==> config.mk <==
export PLATFORM = ihp-sg13g2
export DESIGN_NAME = vtiming_gen
export DESIGN_NICKNAME = d
export VERILOG_FILES = /design/src/rtl/vtiming_gen_pkg.sv /design/src/rtl/vtiming_gen_shift_left_register.sv /design/src/rtl/vtiming_gen.sv
export SDC_FILE = /design/constraint.sdc
export NUM_CORES = 1
export LEC_CHECK = 0
export ABC_AREA = 1
export BUFFER_PORTS_ARGS = -buffer_cell sg13g2_buf_2
export CORE_UTILIZATION = 25
export DETAILED_ROUTE_END_ITERATION = 7
export MAX_ROUTING_LAYER = Metal4
export PLACE_DENSITY = 0.48
export RECOVER_POWER = 100
export SYNTH_ARGS = -nofsm -noshare
export SYNTH_HDL_FRONTEND = slang
export SYNTH_HIERARCHICAL = 1
export SYNTH_SLANG_ARGS = --single-unit
==> constraint.sdc <==
create_clock -name clk -period 1.3 [get_ports clk]
set_input_delay 0.13 -clock clk [delete_from_list [all_inputs] [get_ports clk]]
set_output_delay 0.13 -clock clk [all_outputs]
set_load 0.02 [all_outputs]
==> src/rtl/vtiming_gen_pkg.sv <==
// Shared vertical/horizontal timing definitions: region encodings and region boundary formulas.
// No logic, no latency; the hsync counterpart imports the same package.
package vtiming_gen_pkg;

  typedef enum logic [1:0] {
    REG_SYNC   = 2'd0,
    REG_BACK   = 2'd1,
    REG_ACTIVE = 2'd2,
    REG_FRONT  = 2'd3
  } region_e;

  function automatic int vt_total(int sync_l, int back_l, int vis_l, int front_l);
    return sync_l + back_l + vis_l + front_l;
  endfunction

  function automatic int vt_act_start(int sync_l, int back_l);
    return sync_l + back_l;
  endfunction

  function automatic int vt_front_start(int sync_l, int back_l, int vis_l);
    return sync_l + back_l + vis_l;
  endfunction

endpackage

==> src/rtl/vtiming_gen_shift_left_register.sv <==
// shift_left_register: delay line, q_o[WIDTH-1] is d_i delayed WIDTH clocks.
// Async active-low reset plus synchronous clear that empties every stage; no backpressure.
module shift_left_register #(
  parameter int WIDTH = 2
) (
  input  logic             clk,
  input  logic             rst_n,
  input  logic             sclr_i,
  input  logic             d_i,
  output logic [WIDTH-1:0] q_o
);

  logic [WIDTH-1:0] q_q;
  logic [WIDTH-1:0] q_d;

  always_comb begin
    q_d    = q_q << 1;
    q_d[0] = d_i;
  end

  always_ff @(posedge clk or negedge rst_n) begin
    if (!rst_n) begin
      q_q <= '0;
    end else if (i_sclr_hold(sclr_i)) begin
      q_q <= '0;
    end else begin
      q_q <= q_d;
    end
  end

  function automatic logic i_sclr_hold(input logic s);
    return s;
  endfunction

  assign q_o = q_q;

endmodule

==> src/rtl/vtiming_gen.sv <==
// Vertical timing generator: line counter + SYNC/BACK/ACTIVE/FRONT FSM, outputs registered on the i_ven edge.
// Frame strobe lags top-of-frame by 1+FRAME_DLY clocks; no backpressure. VTIMING_LINE_MATCH_EN adds a line-match pulse.
module vtiming_gen
  import vtiming_gen_pkg::*;
#(
  parameter int SYNC_LINES    = 2,
  parameter int BACK_LINES    = 33,
  parameter int VIS_LINES     = 480,
  parameter int FRONT_LINES   = 10,
  parameter int CNT_W         = 10,
  parameter int IDX_W         = 9,
  parameter bit SYNC_ACT_HIGH = 1'b1,
  parameter int FRAME_DLY     = 2
) (
  input  logic             clk,
  input  logic             i_rst_n,
  input  logic             i_sclr,
  input  logic             i_ven,
  output logic             o_vsync,
  output logic             o_addr_enb,
  output logic [IDX_W-1:0] o_idx,
  output logic [1:0]       o_region,
  output logic             o_frame_en
`ifdef VTIMING_LINE_MATCH_EN
  ,
  output logic             o_line_match,
  input  logic [IDX_W-1:0] i_match_line
`endif
);

  localparam int TOTAL       = vt_total(SYNC_LINES, BACK_LINES, VIS_LINES, FRONT_LINES);
  localparam int ACT_START   = vt_act_start(SYNC_LINES, BACK_LINES);
  localparam int FRONT_START = vt_front_start(SYNC_LINES, BACK_LINES, VIS_LINES);

  localparam logic [CNT_W-1:0] L_LAST  = CNT_W'(TOTAL - 1);
  localparam logic [CNT_W-1:0] L_BACK  = CNT_W'(SYNC_LINES);
  localparam logic [CNT_W-1:0] L_ACT   = CNT_W'(ACT_START);
  localparam logic [CNT_W-1:0] L_FRONT = CNT_W'(FRONT_START);

  region_e          region_q, region_d;
  logic [CNT_W-1:0] line_q, line_d;
  logic             vsync_q, vsync_d;
  logic             addr_enb_q, addr_enb_d;
  logic [IDX_W-1:0] idx_q, idx_d;
  logic [31:0]      off_d;
  logic             top;
  logic             top_q;
  logic             rise_q;

  assign top = (line_q == '0);

  // State register: counter, region, registered outputs and the top-of-frame edge detector.
  always_ff @(posedge clk or negedge i_rst_n) begin
    if (!i_rst_n) begin
      line_q     <= '0;
      region_q   <= REG_SYNC;
      vsync_q    <= SYNC_ACT_HIGH;
      addr_enb_q <= 1'b0;
      idx_q      <= '0;
      top_q      <= 1'b0;
      rise_q     <= 1'b0;
    end else if (i_sclr) begin
      line_q     <= '0;
      region_q   <= REG_SYNC;
      vsync_q    <= SYNC_ACT_HIGH;
      addr_enb_q <= 1'b0;
      idx_q      <= '0;
      top_q      <= 1'b0;
      rise_q     <= 1'b0;
    end else begin
      line_q     <= line_d;
      region_q   <= region_d;
      vsync_q    <= vsync_d;
      addr_enb_q <= addr_enb_d;
      idx_q      <= idx_d;
      top_q      <= top;
      rise_q     <= top & ~top_q;
    end
  end

  // Next state: region changes on the same i_ven edge that moves the line onto a boundary.
  always_comb begin
    line_d   = line_q;
    region_d = region_q;
    if (i_ven) begin
      line_d = (line_q == L_LAST) ? '0 : line_q + 1'b1;
      case (region_q)
        REG_SYNC:   if (line_d == L_BACK)  region_d = REG_BACK;
        REG_BACK:   if (line_d == L_ACT)   region_d = REG_ACTIVE;
        REG_ACTIVE: if (line_d == L_FRONT) region_d = REG_FRONT;
        REG_FRONT:  if (line_d == '0)      region_d = REG_SYNC;
        default:                           region_d = REG_SYNC;
      endcase
    end
  end

  // Output decode of the next state, so the output registers track line_q exactly.
  always_comb begin
    off_d      = 32'(line_d) - 32'(ACT_START);
    vsync_d    = (region_d == REG_SYNC) ? SYNC_ACT_HIGH : ~SYNC_ACT_HIGH;
    addr_enb_d = (region_d == REG_ACTIVE);
    idx_d      = addr_enb_d ? IDX_W'(off_d) : '0;
  end

  assign o_vsync    = vsync_q;
  assign o_addr_enb = addr_enb_q;
  assign o_idx      = idx_q;
  assign o_region   = region_q;

  generate
    if (FRAME_DLY == 0) begin : g_no_dly
      assign o_frame_en = rise_q;
    end else begin : g_dly
      logic [FRAME_DLY-1:0] dly;
      shift_left_register #(
        .WIDTH (FRAME_DLY)
      ) u_frame_dly (
        .clk    (clk),
        .rst_n  (i_rst_n),
        .sclr_i (i_sclr),
        .d_i    (rise_q),
        .q_o    (dly)
      );
      assign o_frame_en = dly[FRAME_DLY-1];
    end
  endgenerate

`ifdef VTIMING_LINE_MATCH_EN
  logic line_match_q;
  logic line_match_d;

  // Only the edge that enters the line fires; an out-of-range index never equals off_d inside ACTIVE.
  assign line_match_d = i_ven & addr_enb_d & (off_d == 32'(i_match_line));

  always_ff @(posedge clk or negedge i_rst_n) begin
    if (!i_rst_n) begin
      line_match_q <= 1'b0;
    end else if (i_sclr) begin
      line_match_q <= 1'b0;
    end else begin
      line_match_q <= line_match_d;
    end
  end

  assign o_line_match = line_match_q;
`endif

endmodule
## After elaboration in Yosys (flattened, before gate mapping)

Index checks and enable logic that the tools add are counted.

- Register bits: 27
- Latch bits: 0
- Bits in writable memories: 0
- ROM bits: 0
- Input bits: 4
- Output and inout port bits: 14
- Memories: 0

- Add/sub/neg operators: 2
- $mul: 0
- Div/mod/pow operators: 0
- Magnitude comparators: 0
- Eq/ne operators: 8
- Shift operators: 0
- Muxes and demuxes: 18
- Bitwise gates (word level): 2
- Reductions and logical operators: 4

Operator list:

| kind | number |
|---|---|
| two-way mux 10 bit | 3 |
| equality test 10 bit, second input constant | 2 |
| logical NOT 10 bit | 2 |
| two-way mux 9 bit | 2 |
| two-way mux 2 bit | 7 |
| adder 10 x 1 -> 10 bit, second input constant | 1 |
| equality test 10 x 2 -> 1 bit, second input constant | 1 |
| equality test 10 x 6 -> 1 bit, second input constant | 1 |
| subtractor 9 x 6 -> 9 bit, second input constant | 1 |
| case mux 2 bit (4 select lines) | 1 |
| equality test 2 bit, second input constant | 3 |
| two-way mux 1 bit | 5 |
| logical NOT 2 bit | 2 |
| equality test 2 x 1 -> 1 bit, second input constant | 1 |
| AND 1 bit | 1 |
| inverter 1 bit | 1 |

## Depth between registers and ports, before layout

Gate-level depths: netlist of run 1.

- Depth after elaboration: 9
- Gate-level depth with buffers: 15
- Gate-level depth less buffers: 15

## Hierarchy

The synthesis of run 1 kept the hierarchy.

Modules (own cells, without submodules):

| module | instances | cells each | area an instance (um^2) | sequential area each (um^2) |
|---|---|---|---|---|
| vtiming_gen | 1 | 176 | 2,509.3 | 1,224.7 |
| shift_left_register | 1 | 6 | 134.3 | 98.0 |

## Worst setup path after synthesis of run 1

Ideal clock, no wire load.

- Path kind: register -> register
- From: register line_q[0]
- To: register idx_q[1], in the netlist o_idx[1]
- Setup time: 0.125 ns
- Data arrival time: 1.291 ns
- Data required time: 1.175 ns
- Path slack: -0.116 ns
- Cell stages (with the launch flop): 15
- Path buffers: 0
- Cell sequence: dfrbpq_1 -> nand2_2 -> nor2_2 -> nand3_1 -> nor2b_2 -> nand3_1 -> nand2_1 -> nand2_2 -> nor2_2 -> nand2_1 -> a21oi_1 -> nand2_2 -> nand2_2 -> nand2_2 -> nor2b_1

- Cells in the longest elaborated chain, start to end: 9

RTL lines:

| element | line | RTL |
|---|---|---|
| from (decl) | vtiming_gen.sv:41 | `logic [CNT_W-1:0] line_q, line_d;` |
| from (signal assigned) | vtiming_gen.sv:71 | `line_q <= line_d;` |
| adder 10 x 1 -> 10 bit / equality test 10 bit (equally long branches) | vtiming_gen.sv:86 | `line_d = (line_q == L_LAST) ? '0 : line_q + 1'b1;` |
| two-way mux 10 bit | vtiming_gen.sv:86 |  |
| equality test 10 bit (tied with other cells) | vtiming_gen.sv:90 | `REG_ACTIVE: if (line_d == L_FRONT) region_d = REG_FRONT;` |
| two-way mux 2 bit (on tied branches) | n/a |  |
| case mux 2 bit (4 select lines) | vtiming_gen.sv:87 | `case (region_q)` |
| two-way mux 2 bit | vtiming_gen.sv:85 | `if (i_ven) begin` |
| equality test 2 bit | vtiming_gen.sv:101 | `addr_enb_d = (region_d == REG_ACTIVE);` |
| two-way mux 9 bit (*) | vtiming_gen.sv:102 | `idx_d = addr_enb_d ? IDX_W'(off_d) : '0;` |
| two-way mux 9 bit (*) | vtiming_gen.sv:62 | `end else if (i_sclr) begin` |
| to (signal assigned) | vtiming_gen.sv:75 | `idx_q <= idx_d;` |
| to (decl) | vtiming_gen.sv:44 | `logic [IDX_W-1:0] idx_q, idx_d;` |

Mark *: on every way between the ends. The rest lies on a longest branch, timed or not.

## Worst setup path in the final report of run 1

- From: register line_q[1]
- To: register idx_q[7], in the netlist o_idx[7]

The elaborated chain is that of the path after synthesis.

==> results.yml, run 1 <==
sta:
  finalSetupViolations: 13
  worstMarginPinSlew_ps: 254
  drv_slew: 0
  relSlewSlack_pct: 89.9
  layout_setup_ws_ps: -225
  finalClockSkew_ps: 4.14
  fin_crit_sh_pct: 117
  hold_viol: 0
  post-route-min-period_ps: 1520
  drv_fanout: 0
  rsz0062_at_grt: "true"
  clock.fmax_mhz: 656
yosys:
  ys_types: 21
  syn-cell-area_mm2: 0.00264
  ys_seq_area_share_pct: 50.0
  synth_common_cells: "27 x dfrbpq_1, 25 x nand2_1, 25 x nor2_1"
  syn_area_per_cell_um2: 14.5
  synthMuxAreaShare_pct: 0
  synth_simple_gate_area_share_pct: 36.2
  synth.largest_area_cell: "dfrbpq_1"
  ys_top_cells_by_area: "dfrbpq_1 50%, nand2_1 6.9%, nor2_1 6.9%"
  ys_ff_latch: 27
  synth_ff_type: "dfrbpq_1"
  synth_xor_area_share_pct: 3.29
  syn_nets: 186
  synth_comb_area_leader: "simple AND/OR/NAND/NOR gates"
  synth.most_common_cell: "dfrbpq_1"
  yosysTopAreaCellShare_pct: 50.0
  synth_compound_area_share_pct: 4.94
  syn_inst: 182
  ys.warnings.count: 4
global_route:
  antenna_found_initial: 0
  grt_pass1_vias: 1449
  use_metal2_pct: 9.58
  metal4_usage_pct: 0.293
  metal3_usage_pct: 6.19
  grtUsageTotal_pct: 5.44
  grt-busiest-layer: "Metal2"
  grt_pass1_wl_um: 8400
  overflow: 0
  grt_max_degree: 9
critical_path:
  worst_ep_required_time_ps: 1380
  critPathArrivalTime_ps: 1610
  critPathCapture: "o_idx[7]"
  end_kind: "flop"
  worstPathMaxFanout: 3
  startpoint: "line_q[1]"
  r2r_start: "line_q[1]"
  r2r_end: "o_idx[7]"
  r2r_slack_ps: -220
  criticalPathCategory: "reg -> reg"
  startpoint_type: "flop"
  rr_worst_depth: 16
power_and_ir_drop:
  p_per_area_mw_per_mm2: 484
  cellLeakagePower_nw: 420
  peakVddDrop_uv: 3330
  p_total_mw: 1.67
drt:
  drt-initial-drc-count: 71
  num_vias: 1373
  wire_per_inst_um: 19.0
  drcViolationCount: 0
  wl_um: 5100
  viasPerCell: 5.10
  final_antenna_net_count: 0
  dr.pass1.iters: 4
floorplanning:
  nWellTaps: 0
  ios: 18
  dieHeight_um: 138
  start_util_pct: 26.3
  dieWidth_um: 138
  rows: 26
  core-area_mm2: 0.0100
  die_area_mm2: 0.0190
placed_design:
  dp_cells: 256
  gp_congestion: 0.558
  dp_hpwl_um: 4090
  port_buffers: 17
  pre_cts_slack_ps: -231
cells_and_area:
  final_core_util_pct: 34.3
  final_net_count: 274
  layout-drive-gt1-share_pct: 23.8
  final_cells: 269
  num-fill-cells: 696
  areaGrowthSynthToFinish_pct: 30.4
  antenna_cells: 0
job:
  cap_violations: 0
cts:
  root_buffer: "buf_4"
  cts.sinks: 27
  htree_num_levels: 2
  insertion_delay_ps: 200
  cts_tree: "built"
  cts_buffer_depth: 2
  hold_buffers: 0
  clkTransAtPathRegs_ps: 50
  cts_made_buffers: 5
outcome:
  status: "complete, but fails checks"
  violations: "setup timing"
min_path:
  min_path_type: "in -> reg"
-- area by class of cell --
type,instances,area [um2],share of cell area (%)
repair buffers,84,686,19.9
inverters,22,123,3.58
clock inverters,1,5.44,0.158
clock buffers,5,72.6,2.11
multi-input cells,130,1230,35.7
flip-flops and latches,27,1330,38.6
-- cell usage in the layout (no fill, tap or decap), drive strengths merged, types with 5 or more instances in the layout --
| master | instances |
|---|---|
| a21oi | 8 |
| nand4 | 8 |
| inv | 23 |
| nor2 | 30 |
| xnor2 | 6 |
| dfrbpq | 27 |
| buf | 89 |
| nor2b | 13 |
| o21ai | 5 |
| nand3 | 17 |
| nand2 | 32 |
| nand2b | 5 |
-- routing by layer --
metal   wire, um  vias up
Metal1         -      781
Metal2      2710      570
Metal3      2220       22
Metal4       168        0
Metal5         0        -
-- how the worst min path moves through the flow --
stage	from	end	cells after the start
2_1_floorplan	i_sclr	g_dly.u_frame_dly/q_o[0]	1
3_3_place_gp	top_q	rise_q	1
3_5_place_dp	top_q	rise_q	1
4_1_cts	i_sclr	g_dly.u_frame_dly/q_o[0]	2
5_1_grt	i_sclr	g_dly.u_frame_dly/q_o[1]	2
6_report	i_sclr	g_dly.u_frame_dly/q_o[0]	2
-- registers in the layout (all words and copies together) (netlist names) --
register and count:
o_vsync 1, o_region 2, top_q 1, g_dly.u_frame_dly/q_o 2, o_idx 9, line_q 10, rise_q 1, o_addr_enb 1
-- where the power goes --
part           total (mW)  switching [mW]  internal, mW
sequential           1.16         0.00748          1.15
combinational       0.192           0.104        0.0888
clock               0.318           0.173         0.145
total                1.67           0.284          1.38
-- metrics by stage --
| step | area (um2) | TNS (ps) | hold WS, ps |
|---|---|---|---|
| 3_3_place_gp | 3250 | -2130 | 220 |
| 2_1_floorplan | 2650 | -768 | 184 |
| 6_report | 3450 | -2600 | 94.0 |
| 4_1_cts | 3370 | -2510 | 89.1 |
| 5_1_grt | 3450 | -4500 | 90.5 |
| 3_5_place_dp | 3250 | -2250 | 219 |
-- logic make-up (layout without fill, tap and decap cells) --
kind of cell	after synthesis	count (layout)
buf+inv	25	112
flops	27	27
simple gates	110	110
compound gates	14	14
xor+xnor	6	6
-- worst max-delay path, stage by stage, from the launching register on --
cell	delay, ps
dfrbpq_2	200
nand2_2	70
nor2_2	90
nand3_1	130
nor2b_2	100
nand3_1	110
buf_1	100
nand2_2	40
nand2_2	60
nor2_2	70
nand3_1	90
nand3_1	50
nand2_1	60
nand2_2	50
nand2_2	70
buf_2	90
nor2b_1	50
-- timing repair --
| action | 4_1_cts | 5_1_grt |
|---|---|---|
| pin swaps | 6 | 5 |
| gates resized for setup | 5 | 13 |
| endpoints found under the setup margin | 14 | 16 |
| setup buffers | 3 | 5 |
(Power assumes the default switching activity.)
==> inputs of run 2 (changes only) <==
--- a/config.mk
+++ b/config.mk
@@ -12,6 +12,8 @@
 export MAX_ROUTING_LAYER = Metal4
 export PLACE_DENSITY = 0.48
 export RECOVER_POWER = 100
+export REMOVE_ABC_BUFFERS = 1
+export SKIP_LAST_GASP = 1
 export SYNTH_ARGS = -nofsm -noshare
 export SYNTH_HDL_FRONTEND = slang
 export SYNTH_HIERARCHICAL = 1
==> run 2 against run 1 <==
  * Critical path depth decreased by 3
  * Clock skew about the same
  * Sequential power about the same
  * Fmax increased by 2.2%
  * Clock power increased by 2%
  * Count of clock-buffer cells in the layout unchanged
  * Global-route usage decreased by 0.20 points
  * The flow still finishes with violations (setup timing)
  * Via count decreased by 2.7%
  * Sequential cell count unchanged
  * Worst hold slack improved by 58 ps
  * Setup slack improved by 34 ps
  * Total power decreased by 0.19%
==> results.yml, run 2 (same netlist as run 1, synthesis figures left out) <==
global_route:
  grtUsageTotal_pct: 5.24
  grt-busiest-layer: "Metal2"
  antenna_found_initial: 0
  use_metal2_pct: 8.87
  metal4_usage_pct: 0
  grt_pass1_wl_um: 8090
  overflow: 0
  grt_max_degree: 9
  metal3_usage_pct: 6.44
  grt_pass1_vias: 1368
critical_path:
  criticalPathCategory: "reg -> reg"
  r2r_slack_ps: -190
  end_kind: "flop"
  worst_ep_required_time_ps: 1380
  startpoint_type: "flop"
  worstPathMaxFanout: 5
  rr_worst_depth: 13
  r2r_start: "line_q[1]"
  critPathArrivalTime_ps: 1570
  r2r_end: "o_vsync"
cells_and_area:
  final_net_count: 274
  most-common-layout-cells: "75 x buf_1, 25 x nand2_1, 25 x nor2_1, 25 x dfrbpq_1, 20 x inv_1"
  antenna_cells: 0
  regMostFlops: "line_q"
  final_common_cell: "buf_1"
  num-fill-cells: 706
  largest_reg_flops: 10
  final_core_util_pct: 33.4
  layout-drive-gt1-share_pct: 13.4
  areaGrowthSynthToFinish_pct: 27.1
sta:
  post-route-min-period_ps: 1490
  clock.fmax_mhz: 671
  relSlewSlack_pct: 90.0
  layout_setup_ws_ps: -191
  worstMarginPinSlew_ps: 252
  finalSetupViolations: 13
  drv_slew: 0
  rsz0062_at_grt: "true"
  drv_fanout: 0
  finalClockSkew_ps: 4.33
  hold_viol: 0
  fin_crit_sh_pct: 115
outcome:
  status: "complete, but fails checks"
  violations: "setup timing"
placed_design:
  port_buffers: 17
  pre_cts_slack_ps: -230
  gp_congestion: 0.573
  dp_hpwl_um: 4090
floorplanning:
  nWellTaps: 0
  dieWidth_um: 138
  rows: 26
  dieHeight_um: 138
  ios: 18
  start_util_pct: 26.3
  core-area_mm2: 0.0100
  die_area_mm2: 0.0190
power_and_ir_drop:
  p_total_mw: 1.67
  p_per_area_mw_per_mm2: 496
  peakVddDrop_uv: 6080
  cellLeakagePower_nw: 423
cts:
  hold_buffers: 0
  clkTransAtPathRegs_ps: 50
  cts_tree: "built"
  cts_buffer_depth: 2
  insertion_delay_ps: 190
  root_buffer: "buf_4"
  htree_num_levels: 2
  cts_made_buffers: 5
  cts.sinks: 27
min_path:
  hold_end: "line_q[0]"
  hp-start: "i_sclr"
  min_path_type: "in -> reg"
  holdPathStages: 2
drt:
  viasPerCell: 4.97
  num_vias: 1336
  drcViolationCount: 0
  wl_um: 5000
  wire_per_inst_um: 18.6
  dr.pass1.iters: 4
  drt-initial-drc-count: 35
  final_antenna_net_count: 0
job:
  cap_violations: 0
[run 2: cell count changes in the layout (fill, tap and decap cells not counted), moves of 3 or more]
cell     before  now
buf_2        24    6
buf_1        58   75
a21oi_1       4    7
a21oi_2       4    1
buf_4         5    8
nand2_1      22   25
nand2_2      10    7
nor2b_1       8   11
nor2b_2       5    2
[run 2: critical path, stage by stage (launching register included)]
cell and delay, ps:
dfrbpq_1 200, nand2_2 70, nor2_2 70, nand3_1 150, nor2b_2 100, nand4_1 140
nand3_1 80, buf_4 110, nand2b_1 70, nand3_1 90, nand2_2 50, buf_1 70
nand3_1 120, nand2b_1 70
[run 2: worst max path at each step]
stage,from,cells after the start,to,slack [ps]
after CTS,line_q[0],14,o_vsync,-220
after global placement,line_q[0],14,o_idx[8],-240
final,line_q[1],13,o_vsync,-190
after floorplan,line_q[0],14,o_idx[1],-120
after global routing,line_q[0],13,o_region[0],-370
after detailed placement,line_q[3],13,o_vsync,-230
[run 2: final cells by class]
type,count,area (um2),share of cell area [%]
inverters,22,125,3.73
multi-input cells,130,1190,35.4
flip-flops and latches,27,1330,39.5
clock inverters,1,5.44,0.162
clock buffers,5,72.6,2.16
repair buffers,84,642,19.1
[run 2: where the power goes]
group / internal (mW) / total, mW / switching, mW
combinational: 0.0828 / 0.185 / 0.102
clock: 0.145 / 0.325 / 0.179
sequential: 1.15 / 1.16 / 0.00725
[run 2: per-stage QoR]
step	std cells	hold slack [ps]	area (um2)	TNS, ps
final	269	152	3360	-2280
after global routing	269	147	3360	-4400
after global placement	258	218	3250	-2850
after floorplan	179	184	2620	-1140
after CTS	268	149	3360	-2520
after detailed placement	258	220	3250	-2760
[run 2: what timing repair did]
item | CTS | global route
gates resized for setup | 0 | 6
endpoints found under the hold margin | 0 | 0
endpoints found under the setup margin | 14 | 16
setup buffers | 4 | 2
pin swaps | 3 | 7
[run 2: routing by layer]
metal | vias to the layer above | part of all wire, % | routed length, um
Metal1 | 777 | - | -
Metal2 | 553 | 53 | 2630
Metal3 | 6 | 47 | 2350
Metal4 | 0 | 0.38 | 19
Metal5 | - | 0 | 0
==> inputs of run 3 (changes only) <==
--- a/config.mk
+++ b/config.mk
@@ -16,5 +16,4 @@
 export SKIP_LAST_GASP = 1
 export SYNTH_ARGS = -nofsm -noshare
 export SYNTH_HDL_FRONTEND = slang
-export SYNTH_HIERARCHICAL = 1
 export SYNTH_SLANG_ARGS = --single-unit
==> run 3 against run 2 <==
  * The run still ends with setup timing unresolved
  * Setup slack worse by 78 ps
  * Worst hold slack worse by 33 ps
  * Count of clock-buffer cells in the layout unchanged
  * Die area down 1.4%
  * Clock power about the same
  * Sequential share of layout area up 0.24 points
  * Clock skew up 1.8 ps
  * Combinational power down 16%
  * Sequential cell count unchanged
  * Largest cell class unchanged
  * Largest power group unchanged
==> results.yml, run 3 <==
sta:
  layout_setup_ws_ps: -269
  finalSetupViolations: 13
  drv_slew: 0
  finalClockSkew_ps: 6.13
  clock.fmax_mhz: 637
  relSlewSlack_pct: 92.1
  rsz0062_at_grt: "true"
  fin_crit_sh_pct: 121
  worst_hold_slack_ps: 119
  drv_fanout: 0
  post-route-min-period_ps: 1570
  timing.setup.tns_ps: -3110
  worstMarginPinSlew_ps: 198
  hold_viol: 0
global_route:
  grt_pass1_wl_um: 8280
  grtUsageTotal_pct: 5.34
  grt_pass1_vias: 1453
  overflow: 0
  antenna_found_initial: 0
  grt_max_degree: 8
drt:
  drcViolationCount: 0
  dr.pass1.iters: 4
  wl_metal3_um: 2310
  drt-initial-drc-count: 25
  drt-metal2-wl_um: 2620
  num_vias: 1291
  wire_per_inst_um: 18.8
  dr_wl_metal4_um: 18
  final_antenna_net_count: 0
  wl_um: 4950
  viasPerCell: 4.89
floorplanning:
  die_area_mm2: 0.0187
  ios: 18
  nWellTaps: 0
  start_util_pct: 26.0
  rows: 26
  dieWidth_um: 137
  dieHeight_um: 137
  core-area_mm2: 0.00995
cells_and_area:
  layout-drive-gt1-share_pct: 13.3
  final_area_mm2: 0.00334
  largest_reg_flops: 10
  final_core_util_pct: 33.6
  num-fill-cells: 686
  areaGrowthSynthToFinish_pct: 28.8
  antenna_cells: 0
  regMostFlops: "line_q"
  most-common-layout-cells: "74 x buf_1, 27 x nand2_1, 25 x nor2_1, 25 x dfrbpq_1, 20 x inv_1"
  final_cells: 264
  final_common_cell: "buf_1"
  final_net_count: 269
yosys:
  synth_xor_area_share_pct: 5.04
  synthMuxAreaShare_pct: 0
  synth_comb_area_leader: "simple AND/OR/NAND/NOR gates"
  syn_area_per_cell_um2: 14.6
  ys.warnings.count: 1
  ys_top_cells_by_area: "dfrbpq_1 51%, nand2_1 8.4%, nor2_1 7.6%"
  syn-cell-area_mm2: 0.00259
  synth_ff_type: "dfrbpq_1"
  ys_types: 20
  synth_simple_gate_area_share_pct: 33.8
  ys_seq_area_share_pct: 51.0
  synth.most_common_cell: "nand2_1"
  syn_inst: 177
  synth_compound_area_share_pct: 5.60
  yosysTopAreaCellShare_pct: 51.0
  synth_common_cells: "30 x nand2_1, 27 x dfrbpq_1, 27 x nor2_1"
  synth.largest_area_cell: "dfrbpq_1"
  ys_ff_latch: 27
power_and_ir_drop:
  peakVddDrop_uv: 3140
  p_per_area_mw_per_mm2: 489
  cellLeakagePower_nw: 422
  p_total_mw: 1.63
critical_path:
  end_kind: "flop"
  startpoint: "line_q[0]"
  r2r_start: "line_q[0]"
  criticalPathCategory: "reg -> reg"
  worstPathMaxFanout: 6
  startpoint_type: "flop"
  worst_ep_required_time_ps: 1380
  critPathArrivalTime_ps: 1650
placed_design:
  dp_cells: 253
  port_buffers: 17
  dp_hpwl_um: 4010
  pre_cts_slack_ps: -308
  gp_congestion: 0.575
  placed_cell_area_mm2: 0.00319
min_path:
  hp-start: "i_sclr"
  min_path_type: "in -> reg"
cts:
  root_buffer: "buf_4"
  htree_num_levels: 2
  clkTransAtPathRegs_ps: 50
  cts.sinks: 27
  hold_buffers: 0
  cts_made_buffers: 5
  cts_tree: "built"
  insertion_delay_ps: 200
  cts_buffer_depth: 2
outcome:
  status: "complete, but fails checks"
  violations: "setup timing"
job:
  cap_violations: 0
run 3: kinds of logic (layout without fill, tap and decap cells):
family / count (synthesis) / after routing
simple gates: 104 / 104
compound gates: 16 / 16
flops: 27 / 27
buf+inv: 21 / 108
xor+xnor: 9 / 9
run 3: cell type report:
| class | count | area (um2) | area share [%] |
|---|---|---|---|
| flip-flops and latches | 27 | 1330 | 39.7 |
| multi-input cells | 129 | 1190 | 35.7 |
| repair buffers | 83 | 639 | 19.1 |
| inverters | 19 | 103 | 3.10 |
| clock buffers | 5 | 72.6 | 2.17 |
| clock inverters | 1 | 5.44 | 0.163 |
run 3: final timing paths:
path,endpoint,cells past startpoint,slack (ps)
min in group asynchronous,top_q,1,230
setup / recovery,o_idx[3],16,-270
hold reg to reg,rise_q,1,240
setup reg to reg,o_idx[3],16,-270
max in group asynchronous,o_idx[2],2,800
hold / removal,g_dly.u_frame_dly.q_o[1],2,120
run 3: critical path: stages, from the launching register on:
cell      delay (ps)
dfrbpq_1         200
nand2_2           70
nor2_2            60
nand3_1           90
buf_4            100
buf_1             80
xnor2_1          110
nor2_1            60
nand2_1           80
nor2_1           110
nand2_1           80
a21oi_2           80
nand2_2           70
nand2_2           40
nand2_2           70
buf_8             90
nor2b_1           50
run 3: what timing repair did:
action,in CTS,in global routing
pin swaps,5,5
setup buffers,6,0
setup endpoints to repair,14,17
resized for setup,10,6
cloned,0,0
run 3: layer usage:
metal   vias up  track usage, %  share of wire [%]
Metal1      756               -                  -
Metal2      527            8.71                 53
Metal3        8            6.82                 47
Metal4        0               0               0.36
Metal5        -               -                  0
run 3: power breakdown:
group / switching [mW] / internal [mW]
Sequential: 0.00659 / 1.15
Clock: 0.178 / 0.145
Combinational: 0.0851 / 0.0706
